This design was run with modified .lib files in place of the original ASAP7 PDK's. Gate delays, capacitances and power were changed (see the excerpt below), so these are not the results of the original ASAP7. The PDK's .lef, .gds and wire RC files are unchanged.

[config.mk]
export PLATFORM = asap7
export DESIGN_NAME = nn_layer_engine
export DESIGN_NICKNAME = d
export VERILOG_FILES = /design/src/rtl/nn_layer_engine.sv
export SDC_FILE = /design/constraint.sdc
export NUM_CORES = 1
export LEC_CHECK = 0
export BUFFER_PORTS_ARGS = -buffer_cell BUFx3_ASAP7_75t_R
export CELL_PAD_IN_SITES_DETAIL_PLACEMENT = 0
export CELL_PAD_IN_SITES_GLOBAL_PLACEMENT = 1
export CORE_ASPECT_RATIO = 1.5
export CORE_UTILIZATION = 50
export CORNER = WC
export DETAILED_ROUTE_END_ITERATION = 12
export GPL_TIMING_DRIVEN = 1
export MAX_ROUTING_LAYER = M5
export PLACE_DENSITY_LB_ADDON = 0.1
export RECOVER_POWER = 100
export SETUP_SLACK_MARGIN = 2.0
export SKIP_CTS_REPAIR_TIMING = 1
export SLEW_MARGIN = 20
export SYNTH_ARGS = -nofsm -noshare
export SYNTH_HDL_FRONTEND = slang
export SYNTH_SLANG_ARGS = --single-unit
export WC_NLDM_LIB_FILES = /design/modified/asap7sc7p5t_AO_RVT_SS_nldm_211120.lib /design/modified/asap7sc7p5t_INVBUF_RVT_SS_nldm_220122.lib /design/modified/asap7sc7p5t_OA_RVT_SS_nldm_211120.lib /design/modified/asap7sc7p5t_SIMPLE_RVT_SS_nldm_211120.lib /design/modified/asap7sc7p5t_SEQ_RVT_SS_nldm_220123.lib
[constraint.sdc]
# times in ps, capacitances in fF
create_clock -name clk -period 2420 [get_ports clk]
set_input_delay 363 -clock clk [delete_from_list [all_inputs] [get_ports clk]]
set_output_delay 363 -clock clk [all_outputs]
set_load 3 [all_outputs]
[src/rtl/nn_layer_engine.sv]
// Multi-layer fully-connected engine: NUM_UNITS parallel MACs fed by a synchronous weight RAM,
// with ReLU-and-saturate activation between layers and a one-cycle done pulse per run.
module nn_layer_engine #(
    parameter int unsigned NUM_UNITS  = 4,
    parameter int unsigned NUM_LAYERS = 2,
    parameter int unsigned DATA_W     = 8,
    parameter int unsigned WEIGHT_W   = 8,
    parameter int unsigned ACC_W      = 24,
    parameter int unsigned FRAC_BITS  = 4,
    parameter int unsigned ADDR_W     = 10
) (
    input  logic                          clk,
    input  logic                          reset,
    input  logic                          start,
    input  logic                          in_valid,
    input  logic [DATA_W-1:0]             in_data,
    output logic                          in_ready,
    output logic                          w_rd_en,
    output logic [ADDR_W-1:0]             w_addr,
    input  logic [NUM_UNITS*WEIGHT_W-1:0] w_data,
    output logic                          busy,
    output logic                          done,
    output logic [NUM_UNITS*DATA_W-1:0]   out_data,
    output logic                          rez
);

    localparam int unsigned IDX_W    = (NUM_UNITS > 1) ? $clog2(NUM_UNITS) : 1;
    localparam int unsigned LAYER_W  = (NUM_LAYERS > 1) ? $clog2(NUM_LAYERS) : 1;
    localparam int unsigned PROD_W   = DATA_W + WEIGHT_W + 1;
    localparam int unsigned MIN_ACC_W = DATA_W + WEIGHT_W + $clog2(NUM_UNITS) + 1;

    typedef enum logic [2:0] {
        StIdle,
        StLoad,
        StFetch,
        StMac,
        StAct,
        StDone
    } state_e;

    state_e                      state_q, state_d;
    logic [IDX_W-1:0]            cnt_q, cnt_d;
    logic [LAYER_W-1:0]          layer_q, layer_d;
    logic [DATA_W-1:0]           act_q [NUM_UNITS];
    logic [DATA_W-1:0]           act_d [NUM_UNITS];
    logic [DATA_W-1:0]           act_relu [NUM_UNITS];
    logic signed [ACC_W-1:0]     acc_q [NUM_UNITS];
    logic signed [ACC_W-1:0]     acc_d [NUM_UNITS];
    logic signed [ACC_W-1:0]     acc_mac [NUM_UNITS];
    logic [NUM_UNITS*DATA_W-1:0] out_q, out_d;
    logic                        rez_q, rez_d;

    logic [DATA_W-1:0] act_cur;
    logic              last_unit;
    logic              last_layer;
    logic [IDX_W:0]    next_k;
    logic [ADDR_W-1:0] layer_base;

    // Cycle i of MAC broadcasts act[i] to every unit.
    assign act_cur    = act_q[cnt_q];
    assign last_unit  = (cnt_q == IDX_W'(NUM_UNITS - 1));
    assign last_layer = (layer_q == LAYER_W'(NUM_LAYERS - 1));
    assign next_k     = {1'b0, cnt_q} + (IDX_W + 1)'(1);
    assign layer_base = ADDR_W'(layer_q) * ADDR_W'(NUM_UNITS);

    for (genvar j = 0; j < NUM_UNITS; j++) begin : g_unit
        logic signed [PROD_W-1:0] a_ext;
        logic signed [PROD_W-1:0] w_ext;
        logic signed [PROD_W-1:0] prod;
        logic signed [ACC_W-1:0]  shifted;

        // Activations are unsigned, so zero-extend before the signed multiply.
        assign a_ext = $signed({{(WEIGHT_W + 1){1'b0}}, act_cur});
        assign w_ext = $signed({{(DATA_W + 1){w_data[j*WEIGHT_W + WEIGHT_W - 1]}},
                                w_data[j*WEIGHT_W +: WEIGHT_W]});
        assign prod  = a_ext * w_ext;
        assign acc_mac[j] = acc_q[j] + {{(ACC_W - PROD_W){prod[PROD_W-1]}}, prod};

        assign shifted     = acc_q[j] >>> FRAC_BITS;
        assign act_relu[j] = shifted[ACC_W-1]             ? '0 :
                             (|shifted[ACC_W-2:DATA_W])   ? '1 :
                             shifted[DATA_W-1:0];
    end

    always_comb begin
        in_ready = (state_q == StLoad);
        busy     = (state_q != StIdle);
        done     = (state_q == StDone);
        w_rd_en  = 1'b0;
        w_addr   = '0;
        if (state_q == StFetch) begin
            w_rd_en = 1'b1;
            w_addr  = layer_base;
        end else if (state_q == StMac && next_k < (IDX_W + 1)'(NUM_UNITS)) begin
            w_rd_en = 1'b1;
            w_addr  = layer_base + ADDR_W'(next_k);
        end
    end

    always_comb begin
        state_d = state_q;
        cnt_d   = cnt_q;
        layer_d = layer_q;
        act_d   = act_q;
        acc_d   = acc_q;
        out_d   = out_q;
        rez_d   = rez_q;
        case (state_q)
            StIdle: begin
                if (start) begin
                    state_d = StLoad;
                    cnt_d   = '0;
                end
            end
            StLoad: begin
                if (in_valid) begin
                    act_d[cnt_q] = in_data;
                    if (last_unit) begin
                        state_d = StFetch;
                        cnt_d   = '0;
                        layer_d = '0;
                    end else begin
                        cnt_d = cnt_q + IDX_W'(1);
                    end
                end
            end
            StFetch: begin
                for (int j = 0; j < NUM_UNITS; j++) begin
                    acc_d[j] = '0;
                end
                cnt_d   = '0;
                state_d = StMac;
            end
            StMac: begin
                acc_d = acc_mac;
                if (last_unit) begin
                    cnt_d   = '0;
                    state_d = StAct;
                end else begin
                    cnt_d = cnt_q + IDX_W'(1);
                end
            end
            StAct: begin
                act_d = act_relu;
                if (last_layer) begin
                    state_d = StDone;
                end else begin
                    layer_d = layer_q + LAYER_W'(1);
                    state_d = StFetch;
                end
            end
            StDone: begin
                rez_d = 1'b1;
                for (int j = 0; j < NUM_UNITS; j++) begin
                    out_d[j*DATA_W +: DATA_W] = act_q[j];
                    if (act_q[j] == '0) begin
                        rez_d = 1'b0;
                    end
                end
                state_d = StIdle;
            end
            default: state_d = StIdle;
        endcase
    end

    always_ff @(posedge clk) begin
        if (reset) begin
            state_q <= StIdle;
            cnt_q   <= '0;
            layer_q <= '0;
            out_q   <= '0;
            rez_q   <= 1'b0;
            for (int j = 0; j < NUM_UNITS; j++) begin
                act_q[j] <= '0;
                acc_q[j] <= '0;
            end
        end else begin
            state_q <= state_d;
            cnt_q   <= cnt_d;
            layer_q <= layer_d;
            out_q   <= out_d;
            rez_q   <= rez_d;
            act_q   <= act_d;
            acc_q   <= acc_d;
        end
    end

    assign out_data = out_q;
    assign rez      = rez_q;

    // Accumulator width must cover the worst-case dot product without wrapping.
    always_ff @(posedge clk) begin
        if (!reset) begin
            assert (ACC_W >= MIN_ACC_W)
            else $error("nn_layer_engine: ACC_W=%0d below required %0d", ACC_W, MIN_ACC_W);
        end
    end

endmodule

[asap7_excerpts/config.mk]
# From asap7/config.mk (excerpt)
# A value set with ?= is a default, which the design's own settings replace.
export DONT_USE_CELLS          = *x1p*_ASAP7* *xp*_ASAP7*
export DONT_USE_CELLS          += SDF* ICG*
export PLACE_DENSITY ?= 0.60
export MIN_ROUTING_LAYER       ?= M2
export MIN_CLK_ROUTING_LAYER   ?= M4
export MAX_ROUTING_LAYER       ?= M7
[asap7_excerpts/tech.lef]
# From asap7/lef/asap7_tech_1x_201209.lef (excerpt)
LAYER M1
  TYPE ROUTING ;
  DIRECTION VERTICAL ;
  PITCH 0.036 ;
  WIDTH 0.018 ;
END M1
LAYER M2
  TYPE ROUTING ;
  DIRECTION HORIZONTAL ;
  WIDTH 0.018 ;
  PITCH 0.045 0.036 ;
END M2
LAYER M3
  TYPE ROUTING ;
  DIRECTION VERTICAL ;
  PITCH 0.036 ;
  WIDTH 0.018 ;
END M3
LAYER M4
  TYPE ROUTING ;
  DIRECTION HORIZONTAL ;
  PITCH 0.048 ;
  WIDTH 0.024 ;
END M4
LAYER M5
  TYPE ROUTING ;
  DIRECTION VERTICAL ;
  PITCH 0.048 ;
  WIDTH 0.024 ;
END M5
LAYER M6
  TYPE ROUTING ;
  DIRECTION HORIZONTAL ;
  PITCH 0.064 ;
  WIDTH 0.032 ;
END M6
LAYER M7
  TYPE ROUTING ;
  DIRECTION VERTICAL ;
  PITCH 0.064 ;
  WIDTH 0.032 ;
  TYPE ROUTING ;
  DIRECTION VERTICAL ;
END M7
# From asap7/lef/asap7sc7p5t_28_R_1x_220121a.lef (excerpt)
SITE asap7sc7p5t
  CLASS CORE ;
  SIZE 0.054 BY 0.270 ;
END asap7sc7p5t
[asap7_excerpts/setRC.tcl]
# From asap7/setRC.tcl (excerpt)
# kohm/um and fF/um, for estimates until the routed wires are extracted.
set_layer_rc -layer M2 -resistance 4.62311E-02 -capacitance 1.84542E-01
set_layer_rc -layer M3 -resistance 3.63251E-02 -capacitance 1.53955E-01
set_layer_rc -layer M4 -resistance 2.03083E-02 -capacitance 1.89434E-01
set_layer_rc -layer M5 -resistance 1.93005E-02 -capacitance 1.71593E-01
set_layer_rc -layer M6 -resistance 1.18619E-02 -capacitance 1.76146E-01
set_layer_rc -layer M7 -resistance 1.25311E-02 -capacitance 1.47030E-01
set_wire_rc -signal -resistance 3.23151E-02 -capacitance 1.73323E-01
set_wire_rc -clock -resistance 5.13971E-02 -capacitance 1.44549E-01
[asap7_excerpts/modified/cells.lib]
/* Modified .lib (not the original ASAP7 values) */
/* An excerpt, not the whole library; the values are the modified ones that the flow read. It holds,
   for a selection of cell families, the type with the most total area after synthesis of the first
   run. Some cells of the worst setup path after synthesis of the first run are included. Some of
   that path's arcs have their delay table, with only the index points near the path's slews and
   loads. Of an arc's conditions, only those that set its delay on the path are kept. Further tables
   are examples, with their first few index points only. All files have the units and conditions of
   the first. Other cells, attributes and tables are omitted. */
/* /design/modified/asap7sc7p5t_AO_RVT_SS_nldm_211120.lib (modified) */
library (asap7sc7p5t_AO_RVT_SS_nldm_211120) {
  delay_model : table_lookup;
  capacitive_load_unit (1,ff);
  leakage_power_unit : "1pW";
  time_unit : "1ps";
  voltage_unit : "1V";
  input_threshold_pct_fall : 50;
  input_threshold_pct_rise : 50;
  nom_voltage : 0.63;
  output_threshold_pct_fall : 50;
  output_threshold_pct_rise : 50;
  slew_lower_threshold_pct_fall : 10;
  slew_lower_threshold_pct_rise : 10;
  slew_upper_threshold_pct_fall : 90;
  slew_upper_threshold_pct_rise : 90;
  lu_table_template (delay_template_7x7_x1) {
    variable_1 : input_net_transition;
    variable_2 : total_output_net_capacitance;
  }
  cell (AO21x1_ASAP7_75t_R) {
    area : 0.08748;
    leakage_power () {
      value : 1850.86;
    }
    pin (Y) {
      direction : output;
      function : "(A1 * A2) + (B)";
      max_capacitance : 46.08;
    }
    pin (A1) {
      direction : input;
      capacitance : 0.375589;
      rise_capacitance : 0.375589;
      fall_capacitance : 0.370154;
    }
    pin (A2) {
      direction : input;
      capacitance : 0.385624;
      rise_capacitance : 0.38545;
      fall_capacitance : 0.385624;
    }
    pin (B) {
      direction : input;
      capacitance : 0.386273;
      rise_capacitance : 0.383499;
      fall_capacitance : 0.386273;
    }
  }
  cell (AO221x1_ASAP7_75t_R) {
    area : 0.1458;
    pin (Y) {
      direction : output;
      function : "(A1 * A2) + (B1 * B2) + (C)";
      max_capacitance : 46.08;
      timing () {
        related_pin : "B2";
        timing_sense : positive_unate;
        timing_type : combinational;
        when : "(A1 * !A2 * B1 * !C)";
        cell_fall (delay_template_7x7_x1) {
          index_1 ("20, 40");
          index_2 ("1.44, 2.88");
          values ( \
            "73.5625, 86.6133", \
            "81.6018, 94.7461" \
          );
        }
      }
    }
    pin (A1) {
      direction : input;
      capacitance : 0.319123;
      rise_capacitance : 0.317053;
      fall_capacitance : 0.319123;
    }
    pin (A2) {
      direction : input;
      capacitance : 0.295408;
      rise_capacitance : 0.294744;
      fall_capacitance : 0.295408;
    }
    pin (B1) {
      direction : input;
      capacitance : 0.353069;
      rise_capacitance : 0.352988;
      fall_capacitance : 0.353069;
    }
    pin (B2) {
      direction : input;
      capacitance : 0.329275;
      rise_capacitance : 0.329275;
      fall_capacitance : 0.326288;
    }
    pin (C) {
      direction : input;
      capacitance : 0.326963;
      rise_capacitance : 0.323905;
      fall_capacitance : 0.326963;
    }
  }
}
/* /design/modified/asap7sc7p5t_INVBUF_RVT_SS_nldm_220122.lib (modified) */
library (asap7sc7p5t_INVBUF_RVT_SS_nldm_211120) {
  lu_table_template (delay_template_7x7_x1) {
    variable_1 : input_net_transition;
    variable_2 : total_output_net_capacitance;
  }
  cell (BUFx2_ASAP7_75t_R) {
    area : 0.0729;
    leakage_power () {
      value : 2451.67;
    }
    pin (Y) {
      direction : output;
      function : "A";
      max_capacitance : 92.16;
    }
    pin (A) {
      direction : input;
      capacitance : 0.36468;
      rise_capacitance : 0.36468;
      fall_capacitance : 0.36459;
    }
  }
  cell (BUFx3_ASAP7_75t_R) {
    area : 0.08748;
    pin (Y) {
      direction : output;
      function : "A";
      max_capacitance : 92.16;
      timing () {
        related_pin : "A";
        timing_sense : positive_unate;
        timing_type : combinational;
        cell_fall (delay_template_7x7_x1) {
          index_1 ("10, 20, 40");
          index_2 ("2.88, 5.76, 11.52");
          values ( \
            "42.6405, 50.7061, 64.9952", \
            "47.8711, 55.9565, 70.2575", \
            "57.7767, 65.8925, 80.1877" \
          );
        }
      }
    }
    pin (A) {
      direction : input;
      capacitance : 0.423149;
      rise_capacitance : 0.423112;
      fall_capacitance : 0.423149;
    }
  }
  cell (INVx1_ASAP7_75t_R) {
    area : 0.04374;
    leakage_power () {
      value : 558.655;
    }
    pin (Y) {
      direction : output;
      function : "!A";
      max_capacitance : 46.08;
      timing () {
        related_pin : "A";
        timing_sense : negative_unate;
        timing_type : combinational;
        cell_rise (delay_template_7x7_x1) {
          index_1 ("5, 10, 20");
          index_2 ("0.72, 1.44");
          values ( \
            "10.7309, 15.7932", \
            "12.6419, 17.7391", \
            "16.4268, 21.6311" \
          );
        }
      }
    }
    pin (A) {
      direction : input;
      capacitance : 0.561403;
      rise_capacitance : 0.561403;
      fall_capacitance : 0.560769;
    }
  }
}
/* /design/modified/asap7sc7p5t_OA_RVT_SS_nldm_211120.lib (modified) */
library (asap7sc7p5t_OA_RVT_SS_nldm_211120) {
  lu_table_template (delay_template_7x7_x1) {
    variable_1 : input_net_transition;
    variable_2 : total_output_net_capacitance;
  }
  cell (OA211x2_ASAP7_75t_R) {
    area : 0.11664;
    pin (Y) {
      direction : output;
      function : "(A1 * B * C) + (A2 * B * C)";
      max_capacitance : 92.16;
      timing () {
        related_pin : "B";
        timing_sense : positive_unate;
        timing_type : combinational;
        when : "(A1 * !A2 * C)";
        cell_rise (delay_template_7x7_x1) {
          index_1 ("10, 20");
          index_2 ("1.44, 2.88");
          values ( \
            "46.7004, 54.2664", \
            "49.7657, 57.3241" \
          );
        }
      }
    }
    pin (A1) {
      direction : input;
      capacitance : 0.438942;
      rise_capacitance : 0.436552;
      fall_capacitance : 0.438942;
    }
    pin (A2) {
      direction : input;
      capacitance : 0.466961;
      rise_capacitance : 0.466961;
      fall_capacitance : 0.466524;
    }
    pin (B) {
      direction : input;
      capacitance : 0.353994;
      rise_capacitance : 0.353994;
      fall_capacitance : 0.349137;
    }
    pin (C) {
      direction : input;
      capacitance : 0.363901;
      rise_capacitance : 0.363901;
      fall_capacitance : 0.357221;
    }
  }
  cell (OA21x2_ASAP7_75t_R) {
    area : 0.10206;
    leakage_power () {
      value : 2969.86;
    }
    pin (Y) {
      direction : output;
      function : "(A1 * B) + (A2 * B)";
      max_capacitance : 92.16;
    }
    pin (A1) {
      direction : input;
      capacitance : 0.497615;
      rise_capacitance : 0.493081;
      fall_capacitance : 0.497615;
    }
    pin (A2) {
      direction : input;
      capacitance : 0.526636;
      rise_capacitance : 0.526636;
      fall_capacitance : 0.525881;
    }
    pin (B) {
      direction : input;
      capacitance : 0.51566;
      rise_capacitance : 0.51566;
      fall_capacitance : 0.509781;
    }
  }
}
/* /design/modified/asap7sc7p5t_SIMPLE_RVT_SS_nldm_211120.lib (modified) */
library (asap7sc7p5t_SIMPLE_RVT_SS_nldm_211120) {
  lu_table_template (delay_template_7x7_x1) {
    variable_1 : input_net_transition;
    variable_2 : total_output_net_capacitance;
  }
  power_lut_template (power_template_7x7_x1) {
    variable_1 : input_transition_time;
    variable_2 : total_output_net_capacitance;
  }
  cell (AND2x2_ASAP7_75t_R) {
    area : 0.08748;
    leakage_power () {
      value : 2732.74;
    }
    pin (Y) {
      direction : output;
      function : "(A * B)";
      max_capacitance : 92.16;
      timing () {
        related_pin : "A";
        timing_sense : positive_unate;
        timing_type : combinational;
        cell_rise (delay_template_7x7_x1) {
          index_1 ("5, 10");
          index_2 ("1.44, 2.88");
          values ( \
            "25.4984, 30.6112", \
            "26.7834, 31.8936" \
          );
        }
      }
    }
    pin (A) {
      direction : input;
      capacitance : 0.398271;
      rise_capacitance : 0.398271;
      fall_capacitance : 0.389067;
    }
    pin (B) {
      direction : input;
      capacitance : 0.436445;
      rise_capacitance : 0.436;
      fall_capacitance : 0.436445;
    }
  }
  cell (FAx1_ASAP7_75t_R) {
    area : 0.20412;
    leakage_power () {
      value : 4454.81;
    }
    pin (CON) {
      direction : output;
      function : "(!A * !B) + (!A * !CI) + (!B * !CI)";
      max_capacitance : 46.08;
      internal_power () {
        related_pin : "CI";
        when : "(!A * B)";
        rise_power (power_template_7x7_x1) {
          index_1 ("5, 10");
          index_2 ("0.72, 1.44");
          values ( \
            "0.145988, 0.146507", \
            "0.145098, 0.145996" \
          );
        }
      }
    }
    pin (SN) {
      direction : output;
      function : "(A * B * !CI) + (A * !B * CI) + (!A * B * CI) + (!A * !B * !CI)";
      max_capacitance : 46.08;
      timing () {
        related_pin : "A";
        timing_sense : positive_unate;
        timing_type : combinational;
        when : "(!B * CI)";
        cell_rise (delay_template_7x7_x1) {
          index_1 ("10, 20, 40");
          index_2 ("1.44, 2.88");
          values ( \
            "87.9845, 135.917", \
            "91.6034, 139.563", \
            "97.7797, 146.066" \
          );
        }
      }
    }
    pin (A) {
      direction : input;
      capacitance : 1.54691;
      rise_capacitance : 1.54691;
      fall_capacitance : 1.54387;
    }
    pin (B) {
      direction : input;
      capacitance : 1.69259;
      rise_capacitance : 1.69165;
      fall_capacitance : 1.69259;
    }
    pin (CI) {
      direction : input;
      capacitance : 1.28441;
      rise_capacitance : 1.28018;
      fall_capacitance : 1.28441;
    }
  }
  cell (NAND2x1_ASAP7_75t_R) {
    area : 0.08748;
    leakage_power () {
      value : 1213.68;
    }
    pin (Y) {
      direction : output;
      function : "(!A) + (!B)";
      max_capacitance : 46.08;
      timing () {
        related_pin : "B";
        timing_sense : negative_unate;
        timing_type : combinational;
        cell_fall (delay_template_7x7_x1) {
          index_1 ("20, 40, 80, 160");
          index_2 ("0.72, 1.44");
          values ( \
            "10.5123, 13.3373", \
            "13.5691, 17.4485", \
            "17.3694, 22.6911", \
            "21.8471, 29.2845" \
          );
        }
      }
    }
    pin (A) {
      direction : input;
      capacitance : 0.804662;
      rise_capacitance : 0.804662;
      fall_capacitance : 0.776405;
    }
    pin (B) {
      direction : input;
      capacitance : 0.804266;
      rise_capacitance : 0.804186;
      fall_capacitance : 0.804266;
    }
  }
  cell (NOR2x1_ASAP7_75t_R) {
    area : 0.08748;
    leakage_power () {
      value : 1136.13;
    }
    pin (Y) {
      direction : output;
      function : "(!A * !B)";
      max_capacitance : 46.08;
      timing () {
        related_pin : "A";
        timing_sense : negative_unate;
        timing_type : combinational;
        cell_rise (delay_template_7x7_x1) {
          index_1 ("5, 10, 20");
          index_2 ("0.72, 1.44, 2.88");
          values ( \
            "17.7098, 23.6154, 35.2977", \
            "19.7825, 25.732, 37.4623", \
            "23.3708, 29.3647, 41.1664" \
          );
        }
      }
    }
    pin (A) {
      direction : input;
      capacitance : 0.761566;
      rise_capacitance : 0.739605;
      fall_capacitance : 0.761566;
    }
    pin (B) {
      direction : input;
      capacitance : 0.77408;
      rise_capacitance : 0.77408;
      fall_capacitance : 0.772684;
    }
  }
  cell (OR3x1_ASAP7_75t_R) {
    area : 0.08748;
    leakage_power () {
      value : 2115.06;
    }
    pin (Y) {
      direction : output;
      function : "(A) + (B) + (C)";
      max_capacitance : 46.08;
    }
    pin (A) {
      direction : input;
      capacitance : 0.417376;
      rise_capacitance : 0.417376;
      fall_capacitance : 0.416814;
    }
    pin (B) {
      direction : input;
      capacitance : 0.388286;
      rise_capacitance : 0.383275;
      fall_capacitance : 0.388286;
    }
    pin (C) {
      direction : input;
      capacitance : 0.388682;
      rise_capacitance : 0.381892;
      fall_capacitance : 0.388682;
    }
  }
  cell (OR5x1_ASAP7_75t_R) {
    area : 0.11664;
    pin (Y) {
      direction : output;
      function : "(A) + (B) + (C) + (D) + (E)";
      max_capacitance : 46.08;
      timing () {
        related_pin : "E";
        timing_sense : positive_unate;
        timing_type : combinational;
        cell_fall (delay_template_7x7_x1) {
          index_1 ("20, 40");
          index_2 ("0.72, 1.44");
          values ( \
            "82.559, 90.4901", \
            "86.0123, 93.9392" \
          );
        }
      }
    }
    pin (A) {
      direction : input;
      capacitance : 0.367124;
      rise_capacitance : 0.367124;
      fall_capacitance : 0.365542;
    }
    pin (B) {
      direction : input;
      capacitance : 0.330402;
      rise_capacitance : 0.325662;
      fall_capacitance : 0.330402;
    }
    pin (C) {
      direction : input;
      capacitance : 0.329227;
      rise_capacitance : 0.323058;
      fall_capacitance : 0.329227;
    }
    pin (D) {
      direction : input;
      capacitance : 0.3302;
      rise_capacitance : 0.322933;
      fall_capacitance : 0.3302;
    }
    pin (E) {
      direction : input;
      capacitance : 0.358469;
      rise_capacitance : 0.35045;
      fall_capacitance : 0.358469;
    }
  }
  cell (TIELOx1_ASAP7_75t_R) {
    area : 0.04374;
    leakage_power () {
      value : 2.4311;
    }
    pin (L) {
      direction : output;
      function : "0";
    }
  }
  cell (XNOR2x2_ASAP7_75t_R) {
    area : 0.16038;
    leakage_power () {
      value : 2689.57;
    }
    pin (Y) {
      direction : output;
      function : "(A * B) + (!A * !B)";
      max_capacitance : 92.16;
      internal_power () {
        related_pin : "B";
        when : "!A";
        rise_power (power_template_7x7_x1) {
          index_1 ("5, 10");
          index_2 ("1.44, 2.88");
          values ( \
            "0.360565, 0.365709", \
            "0.357266, 0.362301" \
          );
        }
      }
    }
    pin (A) {
      direction : input;
      capacitance : 0.929257;
      rise_capacitance : 0.928418;
      fall_capacitance : 0.929257;
    }
    pin (B) {
      direction : input;
      capacitance : 0.884555;
      rise_capacitance : 0.884555;
      fall_capacitance : 0.796857;
    }
  }
  cell (XOR2x2_ASAP7_75t_R) {
    area : 0.16038;
    pin (Y) {
      direction : output;
      function : "(A * !B) + (!A * B)";
      max_capacitance : 92.16;
      timing () {
        related_pin : "B";
        timing_sense : negative_unate;
        timing_type : combinational;
        when : "A";
        cell_rise (delay_template_7x7_x1) {
          index_1 ("20, 40");
          index_2 ("1.44, 2.88, 5.76");
          values ( \
            "71.9438, 80.021, 93.9256", \
            "80.91, 88.9649, 102.893" \
          );
        }
      }
    }
    pin (A) {
      direction : input;
      capacitance : 0.872673;
      rise_capacitance : 0.807012;
      fall_capacitance : 0.872673;
    }
    pin (B) {
      direction : input;
      capacitance : 0.928191;
      rise_capacitance : 0.928191;
      fall_capacitance : 0.919947;
    }
  }
}
/* /design/modified/asap7sc7p5t_SEQ_RVT_SS_nldm_220123.lib (modified) */
library (asap7sc7p5t_SEQ_RVT_SS_nldm_220123) {
  lu_table_template (delay_template_7x7) {
    variable_1 : input_net_transition;
    variable_2 : total_output_net_capacitance;
  }
  power_lut_template (passive_power_template_7x1) {
    variable_1 : input_transition_time;
  }
  cell (DFFHQNx1_ASAP7_75t_R) {
    area : 0.2916;
    leakage_power () {
      value : 3116.76;
    }
    pin (QN) {
      direction : output;
      function : "IQN";
      max_capacitance : 46.08;
      timing () {
        related_pin : "CLK";
        timing_sense : non_unate;
        timing_type : rising_edge;
        cell_rise (delay_template_7x7) {
          index_1 ("5, 10");
          index_2 ("0.72, 1.44");
          values ( \
            "84.739, 94.1377", \
            "86.9616, 96.3539" \
          );
        }
      }
    }
    pin (CLK) {
      direction : input;
      capacitance : 0.339445;
      rise_capacitance : 0.339391;
      fall_capacitance : 0.339445;
      internal_power () {
        when : "(!D * !QN)";
        fall_power (passive_power_template_7x1) {
          index_1 ("5, 10");
          values ( \
            "0.537049, 0.534547" \
          );
        }
      }
    }
    pin (D) {
      direction : input;
      capacitance : 0.398792;
      rise_capacitance : 0.398792;
      fall_capacitance : 0.394179;
    }
    ff (IQN,IQNN) {
      clocked_on : "CLK";
      next_state : "!D";
    }
  }
}
The following results are with the modified .lib, not the original.
Use of the excerpt's cells after synthesis of the first run:

Instances and area
* DFFHQNx1: count 167, area 48.697 µm²
* FAx1: count 158, area 32.251 µm²
* XNOR2x2: count 197, area 31.595 µm²
* AND2x2: count 248, area 21.695 µm²
* BUFx2: count 230, area 16.767 µm²
* INVx1: count 365, area 15.965 µm²
* NAND2x1: count 170, area 14.872 µm²
* AO21x1: count 135, area 11.810 µm²
* OA21x2: count 87, area 8.879 µm²
* OA211x2: count 67, area 7.815 µm²
* OR3x1: count 81, area 7.086 µm²
* AO221x1: count 44, area 6.415 µm²
* NOR2x1: count 67, area 5.861 µm²
* XOR2x2: count 33, area 5.293 µm²
* OR5x1: count 8, area 0.933 µm²
* BUFx3: count 4, area 0.350 µm²
* TIELOx1: count 1, area 0.044 µm²
* other types (34): count 562, area 67.695 µm²
* total: count 2624, area 304.022 µm²

Slew, load and delay along the worst setup path after synthesis of the first run:

No wires, ideal clock.

* kind: flip-flop to flip-flop
* clock arrival at the launching flip-flop: 0.0 ps

Arc by arc
* DFFHQNx1: pins CLK->QN, transitions rise->rise, input slew 0.0 ps, fanout 1, load 0.81 fF, arc delay 83.6 ps
* BUFx6f: pins A->Y, transitions rise->rise, input slew 36.1 ps, fanout 10, load 7.07 fF, arc delay 52.5 ps
* BUFx3: pins A->Y, transitions rise->rise, input slew 33.5 ps, fanout 10, load 4.61 fF, arc delay 56.4 ps
* BUFx2: pins A->Y, transitions rise->rise, input slew 40.7 ps, fanout 10, load 5.64 fF, arc delay 73.6 ps
* NAND2x1: pins B->Y, transitions rise->fall, input slew 65.4 ps, fanout 1, load 0.35 fF, arc delay 13.5 ps
* OA211x2: pins B->Y, transitions fall->fall, input slew 15.5 ps, fanout 1, load 0.39 fF, arc delay 59.8 ps
* AO21x1: pins B->Y, transitions fall->fall, input slew 22.2 ps, fanout 4, load 1.67 fF, arc delay 59.5 ps
* BUFx2: pins A->Y, transitions fall->fall, input slew 36.0 ps, fanout 10, load 5.66 fF, arc delay 72.7 ps
* BUFx2: pins A->Y, transitions fall->fall, input slew 50.4 ps, fanout 10, load 7.31 fF, arc delay 85.0 ps
* NAND2x1: pins B->Y, transitions fall->rise, input slew 62.2 ps, fanout 1, load 1.55 fF, arc delay 27.5 ps
* FAx1: pins A->SN, transitions rise->rise, input slew 31.5 ps, fanout 2, load 1.49 fF, arc delay 96.8 ps
* XNOR2x2: pins A->Y, transitions rise->fall, input slew 108.7 ps, fanout 1, load 1.54 fF, arc delay 102.6 ps
* [... 12 more ...]
* AO221x1: pins B2->Y, transitions fall->fall, input slew 28.0 ps, fanout 3, load 1.83 fF, arc delay 80.4 ps
* AO31x2: pins A2->Y, transitions fall->fall, input slew 44.4 ps, fanout 1, load 0.36 fF, arc delay 49.2 ps
* AO22x2: pins B1->Y, transitions fall->fall, input slew 13.6 ps, fanout 3, load 1.56 fF, arc delay 60.5 ps
* AO22x2: pins B1->Y, transitions fall->fall, input slew 28.4 ps, fanout 2, load 1.36 fF, arc delay 65.9 ps
* OA31x2: pins A3->Y, transitions fall->fall, input slew 26.8 ps, fanout 4, load 2.37 fF, arc delay 52.7 ps
* AO221x1: pins A2->Y, transitions fall->fall, input slew 29.2 ps, fanout 1, load 0.42 fF, arc delay 68.6 ps
* BUFx3: pins A->Y, transitions fall->fall, input slew 23.5 ps, fanout 5, load 3.23 fF, arc delay 50.6 ps
* OR5x1: pins E->Y, transitions fall->fall, input slew 26.5 ps, fanout 1, load 0.37 fF, arc delay 79.8 ps
* AO21x1: pins A1->Y, transitions fall->fall, input slew 25.2 ps, fanout 1, load 0.92 fF, arc delay 53.0 ps
* XOR2x2: pins B->Y, transitions fall->rise, input slew 25.0 ps, fanout 1, load 0.35 fF, arc delay 68.1 ps
* OA211x2: pins B->Y, transitions rise->rise, input slew 17.9 ps, fanout 1, load 0.81 fF, arc delay 45.8 ps
* BUFx6f: pins A->Y, transitions rise->rise, input slew 22.0 ps, fanout 1, load 0.40 fF, arc delay 33.6 ps

* data arrival time: 2133.7 ps
* required time: 2385.9 ps
* slack: 252.2 ps

The following results are with the modified .lib, not the original.
==> metrics.md, run 1 <==
| Metric | Value |
|---|---|
| Async set or reset register ratio after synthesis | 0% |
| Via count | 21300 |
| PwrDens | 2320 nW/µm² |
| DRT Pass-1 Iters | 4 |
| Sequential fraction of the synthesis area | 16.0% |
| Multi-input gate area | 221 µm² |
| Synthesized instance count | 2624 |
| Synthesized area | 304 µm² |
| CORE AREA | 602 µm² |
| Io pins | 91 |
| Final Hold Slack | 123 ps |
| Peak Freq | 447 MHz |
| Compound-Gate Fraction of Synth Area | 21.4% |
| I/O Buffers | 83 |
| Max Cap Violations | 0 |
| Inst Count DP | 2718 |
| Critical Path RT | 2541 ps |
| DRC Markers | 0 |
| Vias in the first global route | 20100 |
| CTS Buffer Depth | 2 |
| Commonest non-fill, non-tap cell in the layout | INVx1 |
| Yosys cell types | 51 |
| Main synth FF type | DFFHQNx1 |
| Fin crit share | 92.4% |
| TNS Setup | 0 ps |
| Die ar. | 713 µm² |
| Startpoint types | flop |
| Non-Filler Instances | 2753 |
| Synth Register Bits | 167 |
| Clock sinks | 167 |
| Simple-Gate Fraction of Synth Area | 24.6% |
| Critical Path Fanout Max | 32 |
| Post-Place Cell Area | 303 µm² |
| DRT Wirelength | 7000 µm |
| Initial DRC Count | 442 |
| Seq. cell area | 48.7 µm² |
| Syn avg cell area | 0.116 µm² |
| Die extent in y | 32.2 µm |
| TritonCTS Buffers | 17 |
| Worst slew pin tran | 487 ps |
| Crit path capture type | flop |
| Root buffer cell | BUFx8 |
| Initial core utilization | 50.5% |
| Die X | 22.1 µm |
| FP Rows | 111 |
| GRT Total Usage | 15.6% |
| Worst-skew pair later-pin latency | 154 ps |
| Clock-pin slew on the worst setup and hold paths | 28 ps |
| H-tree depth | 4 |
| Most frequent cells in the layout | INVx1 (364), AND2x2 (248), XNOR2x2 (197) |
| Final HPWL DP | 5410 µm |
| Number of diodes | 0 |
| Finish-stage setup viols | 0 |
| CTS tree | built |
| Largest family of logic cells by synthesized area | simple AND/OR/NAND/NOR gates |
| Drt wl/cell | 2.54 µm |
| Final-report hold violation count | 0 |
| RSZ-0062 raised after global routing | no |
| Overflow after GRT | 0 |
| Via density | 7.72 |
| Routability cong. | 0.631 |
| Fin nets | 2723 |
| Fin. max-slew vios | 205 |
| Period minus WS final | 2235 ps |
| Min-Delay Path Class | reg2reg |
| Post-synthesis xor/xnor area fraction | 12.4% |
| VDD IR max | 0.812 mV |
| Fillers | 3302 |
| Slew headroom | -52.1% |
| Worst EP arrival | 2356 ps |
| Final Cell Area | 310 µm² |
| Share of cells above drive strength 1 | 38.8% |
| Setup Skew | 10.2 ps |
| First-pass GRT wire length | 10800 µm |
| Post-synthesis adder-cell area fraction | 14.3% |
| Setup CP Type | reg2reg |
| Status | finished, violations left |
| Post-route ant nets | 0 |
| Lkg Pwr | 4680 nW |
| YS warnings | 1 |
| Largest net degree at the start of global routing | 72 |
| Layout area overhead | 1.99% |
| Failing checks | slew limit |
state kept, by name, indices dropped and copies added (netlist names):
signal / cells
acc_q: 96
rez: 1
out_data: 32
act_q: 32
last_layer: 1
cnt_q: 2
state_q: 3
area by class of cell:
cell class / count / share of cell area (%)
Multi-Input combinational cell: 1848 / 71.3
Sequential cell: 167 / 15.7
Inverter: 366 / 5.18
Timing Repair Buffer: 114 / 3.39
Clock buffer: 24 / 2.13
Tap cell: 222 / 2.09
Clock inverter: 5 / 0.113
Tie cell: 7 / 0.0987
report_power, final:
group          switching (W)  leakage, nW  internal (W)
Clock              0.0000226          190     0.0000697
Combinational       0.000250         4070      0.000278
Sequential        0.00000780          421     0.0000876
routing by layer:
metal	wire [µm]	share of wire, %	global-route usage, %
M2	2680	38	27.0
M3	3760	54	27.0
M4	440	6.3	1.52
M5	114	1.6	2.08
M6	0	0	-
M7	0	0	-
synthesized netlist by cell type, types with 75 or more instances:
| cell type | n | area share [%] |
|---|---|---|
| AND2x2 | 248 | 7.1 |
| AND3x1 | 82 | 2.4 |
| AO21x1 | 135 | 3.9 |
| BUFx2 | 230 | 5.5 |
| DFFHQNx1 | 167 | 16 |
| FAx1 | 158 | 11 |
| INVx1 | 365 | 5.3 |
| MAJx2 | 86 | 3.7 |
| NAND2x1 | 170 | 4.9 |
| OA21x2 | 87 | 2.9 |
| OR2x2 | 75 | 2.2 |
| OR3x1 | 81 | 2.3 |
| XNOR2x2 | 197 | 10 |
final timing paths:
path                     startpoint                endpoint  slack [ps]  cells after the start
min reg2reg  acc_q[26]$_SDFFE_PP0P_  acc_q[26]$_SDFFE_PP0P_         123                      2
max reg2reg   cnt_q[1]$_SDFFE_PP0P_  acc_q[71]$_SDFFE_PP0P_         185                     27
min          acc_q[26]$_SDFFE_PP0P_  acc_q[26]$_SDFFE_PP0P_         123                      2
max           cnt_q[1]$_SDFFE_PP0P_  acc_q[71]$_SDFFE_PP0P_         185                     27
stage by stage:
| step | power, W | worst slack, ps | util [%] |
|---|---|---|---|
| finish | 0.000721 | 185 | 51.5 |
| global route | 0.000752 | 87.3 | 51.5 |
| CTS | 0.000722 | 268 | 51.5 |
| detailed placement | 0.000630 | 269 | 50.4 |
| global placement | 0.000623 | 290 | 50.3 |
| floorplan | 0.000582 | 252 | - |
worst max-delay path, cell delays in order (launching register included):
cell	delay, ps
DFFHQNx1	172
INVx1	99
AO211x2	108
NAND2x1	38
BUFx2	161
NAND2x1	36
FAx1	125
FAx1	108
INVx1	36
FAx1	72
INVx1	34
FAx1	148
BUFx2	86
BUFx2	53
XNOR2x1	49
XNOR2x1	65
MAJx2	68
MAJx2	61
AO221x1	85
AO31x2	51
AO22x2	62
AO22x2	68
OA31x2	55
AO221x1	99
OR5x1	88
AO21x1	54
XOR2x2	70
OA211x2	45
cell families (layout without fill, tap and decap cells):
kind of cell / count (synthesis) / in the layout
XOR/XNOR: 234 / 234
buffers and inverters: 608 / 509
other: 1 / 7
AND/OR/NAND/NOR: 825 / 825
AO/OA/AOI/OAI: 545 / 545
flip-flops: 167 / 167
adder cells (fa/ha/maj): 244 / 244
No activity file was read; power rests on OpenSTA's default activity.
==> inputs of run 2 (changes only) <==
--- a/config.mk
+++ b/config.mk
@@ -9,8 +9,9 @@
 export CELL_PAD_IN_SITES_DETAIL_PLACEMENT = 0
 export CELL_PAD_IN_SITES_GLOBAL_PLACEMENT = 1
 export CORE_ASPECT_RATIO = 1.5
-export CORE_UTILIZATION = 50
+export CORE_UTILIZATION = 51
 export CORNER = WC
+export CTS_BUF_LIST = BUFx2_ASAP7_75t_R BUFx4_ASAP7_75t_R BUFx8_ASAP7_75t_R
 export DETAILED_ROUTE_END_ITERATION = 12
 export GPL_TIMING_DRIVEN = 1
 export MAX_ROUTING_LAYER = M5
==> constraint.sdc (replaced) <==
# times in ps, capacitances in fF
create_clock -name clk -period 2420 [get_ports clk]
set_input_delay 242 -clock clk [delete_from_list [all_inputs] [get_ports clk]]
set_output_delay 242 -clock clk [all_outputs]
set_load 3 [all_outputs]
The following results are with the modified .lib, not the original.
==> run 2 against run 1 <==
- the flow still finishes with violations (slew limit)
- critical path depth did not move
- routed wire length is 1.8% lower
- power decreased by 5.5%
- die area down 1.8%
- first-iteration DRC count increased by 10%
- sequential power about the same
- utilization grew 0.36 points
- maximum frequency is essentially flat
- clock power down 40%
==> metrics.md, run 2 (same netlist as run 1, synthesis figures left out) <==
| Metric | Value |
|---|---|
| Internal power component | 0.000400 W |
| Drt wl/cell | 2.50 µm |
| Psw | 0.000276 W |
| Most frequent cells in the layout | INVx1 (364), AND2x2 (248), XNOR2x2 (197) |
| Clock-pin slew on the worst setup and hold paths | 34 ps |
| TNS Setup | 0 ps |
| Die X | 21.9 µm |
| GRT Total Usage | 15.6% |
| Fin crit share | 92.4% |
| Failing checks | slew limit |
| Startpoint types | flop |
| Sw Ratio | 40.6% |
| Min-Delay Path Class | reg2reg |
| Util after Layout | 51.9% |
| Routability cong. | 0.656 |
| Final Hold Slack | 121 ps |
| Number of diodes | 0 |
| Setup Skew | 8.37 ps |
| Setup WS post-layout | 184 ps |
| PwrDens | 2230 nW/µm² |
| CTS tree | built |
| Fin nets | 2718 |
| M4 wire length | 416 µm |
| Status | finished, violations left |
| Total power | 0.000681 W |
| FP Rows | 110 |
| Initial core utilization | 51.5% |
| H-tree depth | 4 |
| Slew headroom | -59.3% |
| DRT Wirelength | 6870 µm |
| Final-report hold violation count | 0 |
| Lkg Pwr | 4540 nW |
| CTS Buffer Depth | 2 |
| Share of cells above drive strength 1 | 38.7% |
| Die extent in y | 31.9 µm |
| I/O Buffers | 83 |
| DRT Pass-1 Iters | 7 |
| TritonCTS Buffers | 17 |
| Peak Freq | 447 MHz |
| VDD IR max | 0.801 mV |
| Finish-stage setup viols | 0 |
| Worst slack, placed | 282 ps |
| Seq. cell area | 48.7 µm² |
| Overflow after GRT | 0 |
| RSZ-0062 raised after global routing | no |
| Fin. max-slew vios | 213 |
| Multi-input gate area | 221 µm² |
| Root buffer cell | BUFx8 |
| Fillers | 3320 |
| DRC Markers | 0 |
| Register name with the most flops | acc_q |
| Setup CP Type | reg2reg |
| CORE AREA | 590 µm² |
| Die ar. | 700 µm² |
| Vias in the first global route | 20000 |
| Via count | 21200 |
| Clock share of power | 8.1% |
| Logic pwr share | 77.8% |
| Share of power burned in registers | 14.0% |
| Initial DRC Count | 488 |
| Post-route ant nets | 0 |
| M3 WL | 3700 µm |
| Layout area overhead | 0.676% |
| Final HPWL DP | 5370 µm |
| Via density | 7.73 |
| Largest register FFs | 96 |
| Largest net degree at the start of global routing | 67 |
| M2 wire length | 2650 µm |
| Max Cap Violations | 0 |
| Io pins | 91 |
| Worst-skew pair later-pin latency | 133 ps |
| Period minus WS final | 2236 ps |
| Crit path capture type | flop |
| Worst slew pin tran | 510 ps |
| Critical Path RT | 2525 ps |
| Clock sinks | 167 |
| Critical Path Fanout Max | 30 |
| Worst EP arrival | 2341 ps |
| First-pass GRT wire length | 10600 µm |
| Commonest non-fill, non-tap cell in the layout | INVx1 |
==> run 2: cell count changes in the layout (fill, tap and decap cells not counted), sizes merged <==
cell / change
INV: +3
BUF: -6
==> run 2: routing by layer <==
metal  vias to the layer above  global-route usage [%]  part of all wire, %
M5                           0                    1.91                  1.5
M2                       12200                    26.9                   39
M4                          68                    1.50                  6.1
M6                           0                       -                    0
M7                           -                       -                    0
M1                        8034                       -                    -
M3                         965                    27.0                   54
==> run 2: layout make-up <==
| type | count | area share, % |
|---|---|---|
| Inverter | 366 | 5.24 |
| Clock buffer | 23 | 1.21 |
| Tap cell | 220 | 2.10 |
| Sequential cell | 167 | 15.9 |
| Multi-Input combinational cell | 1848 | 72.2 |
| Clock inverter | 8 | 0.176 |
| Tie cell | 7 | 0.100 |
| Timing Repair Buffer | 109 | 3.04 |
==> run 2: final timing paths <==
kind / from / end / slack, ps / depth (start not counted)
min reg2reg: acc_q[74]$_SDFFE_PP0P_ / acc_q[74]$_SDFFE_PP0P_ / 121 / 2
max: cnt_q[1]$_SDFFE_PP0P_ / acc_q[95]$_SDFFE_PP0P_ / 184 / 27
max reg2reg: cnt_q[1]$_SDFFE_PP0P_ / acc_q[95]$_SDFFE_PP0P_ / 184 / 27
min: acc_q[74]$_SDFFE_PP0P_ / acc_q[74]$_SDFFE_PP0P_ / 121 / 2
==> run 2: worst max-delay path, stage by stage, from the launching register on <==
cell	delay, ps
DFFHQNx1	172
INVx1	100
OA211x2	106
AO21x2	98
BUFx2	159
NAND2x1	39
XNOR2x2	86
FAx1	98
XNOR2x2	103
FAx1	110
NOR2x1	63
FAx1	71
INVx1	37
FAx1	151
FAx1	73
INVx1	46
MAJx2	66
MAJx2	57
MAJx2	55
MAJx2	56
OA21x2	45
MAJx2	56
MAJx2	59
MAJx2	58
OA211x2	66
AO32x1	87
OAI21x1	26
AO21x1	53
==> run 2: power by group through the flow <==
stage                     sequential, W  clock (W)  combinational (W)
after floorplan               0.0000945          0           0.000488
after global placement        0.0000985          0           0.000521
after detailed placement      0.0000986          0           0.000529
after CTS                     0.0000954  0.0000561           0.000529
after global routing          0.0000959  0.0000581           0.000557
final                         0.0000955  0.0000555           0.000530
==> run 2: per-stage QoR <==
step / cell area [µm²] / cells
2_1_floorplan: 304 / 2630
3_3_place_gp: 303 / 2710
3_5_place_dp: 303 / 2713
4_1_cts: 307 / 2744
5_1_grt: 306 / 2748
6_report: 306 / 2748
==> inputs of run 3 (changes only) <==
--- a/config.mk
+++ b/config.mk
@@ -9,9 +9,9 @@
 export CELL_PAD_IN_SITES_DETAIL_PLACEMENT = 0
 export CELL_PAD_IN_SITES_GLOBAL_PLACEMENT = 1
 export CORE_ASPECT_RATIO = 1.5
-export CORE_UTILIZATION = 51
+export CORE_UTILIZATION = 50
 export CORNER = WC
-export CTS_BUF_LIST = BUFx2_ASAP7_75t_R BUFx4_ASAP7_75t_R BUFx8_ASAP7_75t_R
+export CTS_BUF_LIST = BUFx8_ASAP7_75t_R BUFx16f_ASAP7_75t_R
 export DETAILED_ROUTE_END_ITERATION = 12
 export GPL_TIMING_DRIVEN = 1
 export MAX_ROUTING_LAYER = M5
The following results are with the modified .lib, not the original.
==> run 3 against run 2 <==
- the flow still finishes with violations (slew limit)
- die area is 1.8% higher
- routed wire length up 2.5%
- final cell count up 0.33%
- power grew 6.5%
==> metrics.md, run 3 (same netlist as run 1, synthesis figures left out) <==
| Metric | Value |
|---|---|
| CTS Buffer Depth | 2 |
| Routability cong. | 0.663 |
| Via density | 7.75 |
| Register name with the most flops | acc_q |
| Worst reg-to-reg setup slack | 154 ps |
| Post-route ant nets | 0 |
| Util after Layout | 51.6% |
| Worst-skew pair later-pin latency | 156 ps |
| Critical path launch point | cnt_q[0]$_SDFFE_PP0P_ |
| Share of cells above drive strength 1 | 38.7% |
| TritonCTS Buffers | 17 |
| Min-Delay Path Class | reg2reg |
| Number of diodes | 0 |
| Worst path bufs/invs | 5 |
| Cell family with most CP delay | adder cells |
| Setup CP Type | reg2reg |
| CTS tree | built |
| DRC Markers | 0 |
| Crit path capture type | flop |
| CP Depth | 29 |
| Io pins | 91 |
| Peak Freq | 441 MHz |
| Startpoint types | flop |
| Clock sinks | 167 |
| Highest cell delay on the worst timing path | 162 ps |
| H-tree depth | 4 |
| Final Cell Area | 311 µm² |
| Largest register FFs | 96 |
| Drt wl/cell | 2.55 µm |
| Worst EP arrival | 2391 ps |
| Via count | 21400 |
| Die X | 22.1 µm |
| RSZ-0062 raised after global routing | no |
| Largest net degree at the start of global routing | 72 |
| Setup Skew | 12.7 ps |
| PwrDens | 2330 nW/µm² |
| CORE AREA | 602 µm² |
| Lkg Pwr | 4710 nW |
| Fin nets | 2725 |
| Layout area overhead | 2.25% |
| Final-report hold violation count | 0 |
| Fin. max-slew vios | 208 |
| Period minus WS final | 2266 ps |
| Critical Path RT | 2545 ps |
| Max Cap Violations | 0 |
| VDD IR max | 0.791 mV |
| FP Rows | 111 |
| Status | finished, violations left |
| Finish-stage setup viols | 0 |
| Critical Path Fanout Max | 28 |
| Clock-pin slew on the worst setup and hold paths | 27 ps |
| Die ar. | 713 µm² |
| Fin crit share | 93.6% |
| GRT Total Usage | 15.6% |
| Reg2Reg Capture Point | acc_q[95]$_SDFFE_PP0P_ |
| Root buffer cell | BUFx8 |
| Inst Count DP | 2717 |
| Cells on worst reg2reg path | 29 |
| I/O Buffers | 83 |
| CP dominant cell by count | MAJx2 |
| Crit-path slowest cell | FAx1 |
| Slew headroom | -47.5% |
| DRT Pass-1 Iters | 5 |
| Failing checks | slew limit |
| First-pass GRT wire length | 10800 µm |
| Worst r2r src | cnt_q[0]$_SDFFE_PP0P_ |
| Die extent in y | 32.2 µm |
| Post-Place Cell Area | 303 µm² |
| DRT Wirelength | 7040 µm |
| Worst slew pin tran | 472 ps |
| Most frequent cells in the layout | INVx1 (366), AND2x2 (248), XNOR2x2 (197) |
| Commonest non-fill, non-tap cell in the layout | INVx1 |
| Non-Filler Instances | 2757 |
| Worst Setup EP | acc_q[95]$_SDFFE_PP0P_ |
| Initial core utilization | 50.5% |
| Vias in the first global route | 19800 |
| Total power | 0.000726 W |
| Initial DRC Count | 512 |
| TNS Setup | 0 ps |
| Overflow after GRT | 0 |
| Final HPWL DP | 5470 µm |
[run 3: final cells by class]
class                      count  area, µm²
clock inverter                 9      0.642
sequential                   167       48.7
timing repair buffer         116       10.9
fill                        3339        291
multi-input combinational   1848        221
inverter                     366       16.1
tie                            7      0.306
clock buffer                  22       6.77
tap                          222       6.47
[run 3: worst reg2reg max path: cells and delay by family, from the launching register on]
kind	cells	stage delay (ps)
buffers and inverters	5	430
and+or+nand+nor	4	220
xor gates and xnor gates	2	181
DFF	1	138
AOI/OAI and AO/OA	6	341
adders and majority gates	12	930
[run 3: worst min path at each step]
stage	end	start	cells after the start
after floorplan	acc_q[26]$_SDFFE_PP0P_	acc_q[26]$_SDFFE_PP0P_	2
after global placement	acc_q[26]$_SDFFE_PP0P_	acc_q[26]$_SDFFE_PP0P_	2
after detailed placement	acc_q[74]$_SDFFE_PP0P_	acc_q[74]$_SDFFE_PP0P_	2
after CTS	acc_q[74]$_SDFFE_PP0P_	acc_q[74]$_SDFFE_PP0P_	2
after global routing	acc_q[26]$_SDFFE_PP0P_	acc_q[26]$_SDFFE_PP0P_	2
final	acc_q[74]$_SDFFE_PP0P_	acc_q[74]$_SDFFE_PP0P_	2
[run 3: report_power, final]
| group | switching [W] | internal [W] | total, W |
|---|---|---|---|
| clock | 0.0000239 | 0.0000733 | 0.0000974 |
| combinational | 0.000250 | 0.000279 | 0.000533 |
| sequential | 0.00000707 | 0.0000876 | 0.0000950 |
| total | 0.000281 | 0.000440 | 0.000726 |
[run 3: through the flow]
step	hold slack, ps	setup slack, ps
after floorplan	117	252
after global placement	121	314
after detailed placement	120	276
after CTS	122	271
after global routing	124	93.2
final	121	154
[run 3: metal layers]
layer | GRT usage, % | up-vias | routed length (µm)
M1 | - | 8048 | -
M2 | 27.7 | 12300 | 2720
M3 | 26.8 | 939 | 3810
M4 | 1.47 | 45 | 443
M5 | 1.49 | 0 | 69
M6 | - | 0 | 0
M7 | - | - | 0
